`src/rtl/cpu_mc.sv`:
```
// cpu_mc: multi-cycle Hack-style CPU with req/ack instruction and data ports,
// programmable reset vector and a retired-instruction counter.
module cpu_mc #(
  parameter int DW     = 16,
  parameter int AW     = 15,
  parameter int PW     = 15,
  parameter int CW     = 32,
  parameter int RST_PC = 0
) (
  input  logic          clk50m,
  input  logic          rst_n,
  output logic          imem_req,
  output logic [PW-1:0] imem_addr,
  input  logic          imem_ack,
  input  logic [DW-1:0] imem_rdata,
  output logic          dmem_req,
  output logic          dmem_we,
  output logic [AW-1:0] dmem_addr,
  output logic [DW-1:0] dmem_wdata,
  input  logic          dmem_ack,
  input  logic [DW-1:0] dmem_rdata,
  output logic [PW-1:0] pc,
  output logic [CW-1:0] instret
);
  typedef enum logic [2:0] {S_FETCH, S_DECODE, S_MREAD, S_EXEC, S_MWRITE} state_t;
  state_t        r_state, w_next;
  logic [DW-1:0] r_a, r_d, r_ir, r_mdr;
  logic [PW-1:0] r_pc;
  logic [CW-1:0] r_instret;
  logic [DW-1:0] w_x0, w_x, w_y0, w_y, w_sum, w_out;
  logic          w_is_c, w_am, w_zr, w_ng, w_jump, w_commit;
  assign w_is_c = r_ir[DW-1];
  assign w_am   = r_ir[12];
  assign w_x0   = r_ir[11] ? '0 : r_d;
  assign w_x    = r_ir[10] ? ~w_x0 : w_x0;
  assign w_y0   = r_ir[9] ? '0 : (w_am ? r_mdr : r_a);
  assign w_y    = r_ir[8] ? ~w_y0 : w_y0;
  assign w_sum  = r_ir[7] ? w_x + w_y : w_x & w_y;
  assign w_out  = r_ir[6] ? ~w_sum : w_sum;
  assign w_zr   = w_out == '0;
  assign w_ng   = w_out[DW-1];
  assign w_jump = w_is_c & ((r_ir[2] & w_ng) | (r_ir[1] & w_zr) | (r_ir[0] & ~w_ng & ~w_zr));
  always_comb begin
    w_next   = r_state;
    w_commit = 1'b0;
    case (r_state)
      S_FETCH:  w_next = imem_ack ? S_DECODE : S_FETCH;
      S_DECODE: begin
        w_next   = !w_is_c ? S_FETCH : w_am ? S_MREAD : r_ir[3] ? S_MWRITE : S_FETCH;
        w_commit = !w_is_c || (!w_am && !r_ir[3]);
      end
      S_MREAD:  w_next = dmem_ack ? S_EXEC : S_MREAD;
      S_EXEC: begin
        w_next   = r_ir[3] ? S_MWRITE : S_FETCH;
        w_commit = !r_ir[3];
      end
      S_MWRITE: begin
        w_next   = dmem_ack ? S_FETCH : S_MWRITE;
        w_commit = dmem_ack;
      end
      default:  w_next = S_FETCH;
    endcase
  end
  // requests are gated by rst_n so they drop the instant reset asserts
  assign imem_req   = rst_n && r_state == S_FETCH;
  assign imem_addr  = r_pc;
  assign dmem_req   = rst_n && (r_state == S_MREAD || r_state == S_MWRITE);
  assign dmem_we    = r_state == S_MWRITE;
  assign dmem_addr  = r_a[AW-1:0];
  assign dmem_wdata = w_out;
  assign pc         = r_pc;
  assign instret    = r_instret;
  always_ff @(posedge clk50m or negedge rst_n) begin
    if (!rst_n) begin
      r_state   <= S_FETCH;
      r_a       <= '0;
      r_d       <= '0;
      r_ir      <= '0;
      r_mdr     <= '0;
      r_pc      <= PW'(RST_PC);
      r_instret <= '0;
    end else begin
      r_state <= w_next;
      if (r_state == S_FETCH && imem_ack) r_ir <= imem_rdata;
      if (r_state == S_MREAD && dmem_ack) r_mdr <= dmem_rdata;
      if (w_commit) begin
        if (!w_is_c) r_a <= r_ir;
        else if (r_ir[5]) r_a <= w_out;
        if (w_is_c && r_ir[4]) r_d <= w_out;
        r_pc      <= w_jump ? r_a[PW-1:0] : r_pc + PW'(1);
        r_instret <= r_instret + CW'(1);
      end
    end
  end
endmodule

```
`config.mk`:
```
export PLATFORM = ihp-sg13g2
export DESIGN_NAME = cpu_mc
export DESIGN_NICKNAME = d
export VERILOG_FILES = /design/src/rtl/cpu_mc.sv
export SDC_FILE = /design/constraint.sdc
export NUM_CORES = 1
export LEC_CHECK = 0
export BUFFER_PORTS_ARGS = -buffer_cell sg13g2_buf_2
export CAP_MARGIN = 20
export CORE_MARGIN = 20
export CORE_UTILIZATION = 29
export CTS_BUF_LIST = sg13g2_buf_4 sg13g2_buf_8 sg13g2_buf_16
export DETAILED_ROUTE_END_ITERATION = 8
export SETUP_SLACK_MARGIN = 0.3
export SLEW_MARGIN = 20
export SYNTH_ARGS = -nofsm -noshare
export SYNTH_HDL_FRONTEND = slang
export SYNTH_SLANG_ARGS = --single-unit
export TNS_END_PERCENT = 1
```
`constraint.sdc`:
```
create_clock -name clk50m -period 3.3 [get_ports clk50m]
set_input_delay 0.66 -clock clk50m [delete_from_list [all_inputs] [get_ports clk50m]]
set_output_delay 0.66 -clock clk50m [all_outputs]
set_load 0.01 [all_outputs]
```
==> results.toml <==
[clock_tree]
clk_pin_slew_ns = 0.02
clock_sinks = 114
clk_latency_ns = 0.38
htreeDepth = 5
clockBufferDepth = 3
cts_made_buffers = 49
cts_tree = "built"
hold_buffers = 0
root_buffer = "buf_8"

[route]
viasPerCell = 6.20
first_pass_iters = 4
totalWireLength_um = 34100
drc = 0
vias = 7052
initialDrtViolationCount = 344
wl_per_cell_um = 30.0
antenna_left = 0

[critical_path]
cp_max_fo = 7
worstPathArrival_ns = 2.94
reg2reg_from = "r_ir[12]"
slowest_delay_ns = 0.24
path_cells = "mux2_2 -> and3_1 -> o21ai_1 -> nand4_1 -> buf_2 -> o21ai_1 -> or3_1 -> nand4_1 -> buf_1 -> and4_1 -> and4_1 -> nor4_1 -> o21ai_1 -> a21o_1 -> a221oi_1 -> buf_1 -> buf_2"
critPathLaunchType = "register"
cp.required_ns = 2.64
rrSetupSlack_ns = -0.26
worst-path-buf-inv = 4
cp_top_family = "simple AND/OR/NAND/NOR gates"
crit_slowest_cell = "dfrbpq_2"
r2r-end = "imem_addr[10]"
reg2regPathDepth = 25
crit_path_end_kind = "output port"
crit_top_cell = "o21ai_1"
crit_type = "reg2out"

[logic_synthesis]
synth_comb_area_leader = "simple AND/OR/NAND/NOR gates"
syn_inst = 889
synth_warnings = 1
yosys_most_used_dff = "dfrbpq_1"
synth-seq-area-share_pct = 39.9
synth_commonest_cells = "dfrbpq_1 (114), mux2_1 (76), xnor2_1 (72)"
synth_nets = 925
synth_area_per_cell_um2 = 15.7
synth_simple_gate_area_share_pct = 21.0
synth-seq-cells = 114
ys_types = 39
synth_top_area_share_pct = 39.9
synth_xor_area_share_pct = 8.82
synth_largest_area_cell = "dfrbpq_1"
synth.most_common_cell = "dfrbpq_1"
synth_compound_area_share_pct = 11.0
synth_mux_area_share_pct = 10.6
netlist_area_um2 = 14000
yosys-top-cells-area = "dfrbpq_1 (40%), mux2_1 (9.9%), xnor2_1 (7.5%), o21ai_1 (3.6%), nand2_1 (3.4%)"

[min_path]
hp-start = "instret[31]"
hold_depth = 1
hold_class = "reg2reg"
holdPathEnd = "instret[31]"

[finish]
fill_cells = 3040
regArea_um2 = 5590
utilization_pct = 36.3
n_antenna_cell = 0
final_nets = 1162
area_delta_synth_final_pct = 22.8
design_area_um2 = 17200
layout-drive-gt1-share_pct = 21.4
multi_input_area_um2 = 7270

[floorplanning]
row_count = 57
tapCellCount = 0
die_x_um = 260
ios = 132
initial_utilization_pct = 29.6
fp.dieH_um = 260
core_um2 = 47300
die_area_um2 = 67400

[sta]
worst_slack_ns = -0.297
hold_ws_ns = 0.264
period_share_pct = 109
final.setup_skew_ns = 0.0186
slew_headroom_pct = 74.2
drv_fanout = 1
min_period_ns = 3.60
tightest_slew_ns = 0.646
setup_viol = 20
finalHoldViolCount = 0
fmax_mhz = 278
maxSlewViolCount = 0
rsz0062_at_grt = "true"

[global_route]
antenna_found_initial = 0
gr-usage-metal2_pct = 16.5
metal4_usage_pct = 0.153
grt_pass1_vias = 7196
busiest_layer = "Metal2"
grt_pass1_wl_um = 51900
grt_use_total_pct = 6.64
grt_overflow = 0
grt_use_metal3_pct = 10.5
grt_max_degree = 17

[placed_design]
io_buffers = 131
pre_cts_ws_ns = -0.189
gp_congestion = 0.526
hpwl_um = 27600
place_area_um2 = 15300

[status]
violations = "fanout limit, setup timing"
outcome = "finished, violations left"

[job]
drv_cap = 0
-- kinds of logic after synthesis --
logic type / Yosys count
AOI/OAI and AO/OA: 150
xor gates and xnor gates: 85
buffers and inverters: 144
DFF: 114
muxes: 80
and+or+nand+nor: 316
-- repair_timing --
action	4_1_cts	5_1_grt
pin swaps	23	22
endpoints found under the hold margin	0	0
gates resized for setup	19	16
endpoints found under the setup margin	34	42
setup buffers	14	2
-- how the worst max path moves through the flow --
| stage | start | end | slack (ns) | depth (start not counted) |
|---|---|---|---|---|
| floorplan | r_ir[12] | imem_addr[11] | 0.30 | 23 |
| detailed placement | r_ir[12] | imem_addr[10] | -0.19 | 20 |
| finish | r_ir[12] | dmem_wdata[15] | -0.30 | 17 |
| global placement | r_ir[12] | imem_addr[14] | -0.09 | 22 |
| CTS | r_ir[12] | dmem_wdata[15] | -0.27 | 18 |
| global route | r_ir[12] | dmem_wdata[15] | -0.55 | 17 |
-- worst reg2reg max path: stages (launching register included) --
cell and delay, ns:
dfrbpq_2 0.24, mux2_2 0.23, and3_1 0.12, o21ai_1 0.11
nand4_1 0.14, buf_2 0.12, o21ai_1 0.15, or3_1 0.18
nand4_1 0.14, buf_1 0.10, and4_1 0.10, and4_1 0.11
nor4_1 0.20, o21ai_1 0.11, a21o_1 0.13, a221oi_1 0.20
buf_1 0.12, buf_1 0.07, buf_1 0.06, buf_2 0.08
a21oi_2 0.03, a221oi_1 0.15, buf_4 0.17, buf_8 0.10
mux2_1 0.16, a22oi_1 0.10
-- final cells by class --
cell class | instances | share of cell area [%]
Clock buffer | 49 | 8.76
Timing Repair Buffer | 279 | 14.2
Sequential cell | 114 | 32.6
Inverter | 51 | 1.66
Multi-Input combinational cell | 631 | 42.4
Clock inverter | 14 | 0.444
-- placed cells by master, fill, tap and decap left out, types with 3 or more instances in the layout --
cell | netlist | layout
a221oi_1 | 11 | 11
inv_1 | 47 | 61
nand2b_1 | 14 | 14
and4_1 | 8 | 7
nand3_1 | 28 | 28
a21oi_1 | 42 | 37
nand4_1 | 20 | 20
xnor2_1 | 72 | 72
and3_1 | 11 | 10
nor2_1 | 46 | 46
xor2_1 | 13 | 13
nand3b_1 | 5 | 5
or2_1 | 13 | 13
o21ai_1 | 55 | 55
inv_2 | 4 | 4
nor4_1 | 9 | 7
buf_2 | 13 | 142
a22oi_1 | 22 | 22
a21oi_2 | 1 | 6
nor4_2 | 4 | 6
nand2_1 | 66 | 65
buf_8 | 6 | 41
dfrbpq_2 | 0 | 4
and2_1 | 35 | 33
buf_16 | 2 | 16
a21o_1 | 19 | 17
nor3_2 | 1 | 4
mux2_1 | 76 | 75
or4_1 | 7 | 7
mux2_2 | 3 | 4
or3_1 | 3 | 3
nor2b_1 | 21 | 19
dfrbpq_1 | 114 | 110
buf_1 | 63 | 125
buf_4 | 9 | 4
nor3_1 | 21 | 18
-- per-layer routing --
metal	vias up	wire length, µm
Metal3	178	14900
Metal4	2	1210
Metal1	3607	-
Metal2	3265	18000
Metal5	-	21
-- stage by stage --
stage,std cells,TNS [ns]
finish,1138,-3.99
floorplan,889,0
detailed placement,1059,-2.53
CTS,1136,-2.94
global route,1138,-10.48
global placement,1059,-1.25
-- flip-flops by register name (all words and copies together), names as in the netlist --
register and cells:
r_a 16, r_state 3, r_mdr 16, r_ir 16
imem_addr 15, r_d 16, instret 32
Power is left out: the tool's default activity adds up to more than one toggle a clock period on the data nets, which glitch-free logic cannot reach.
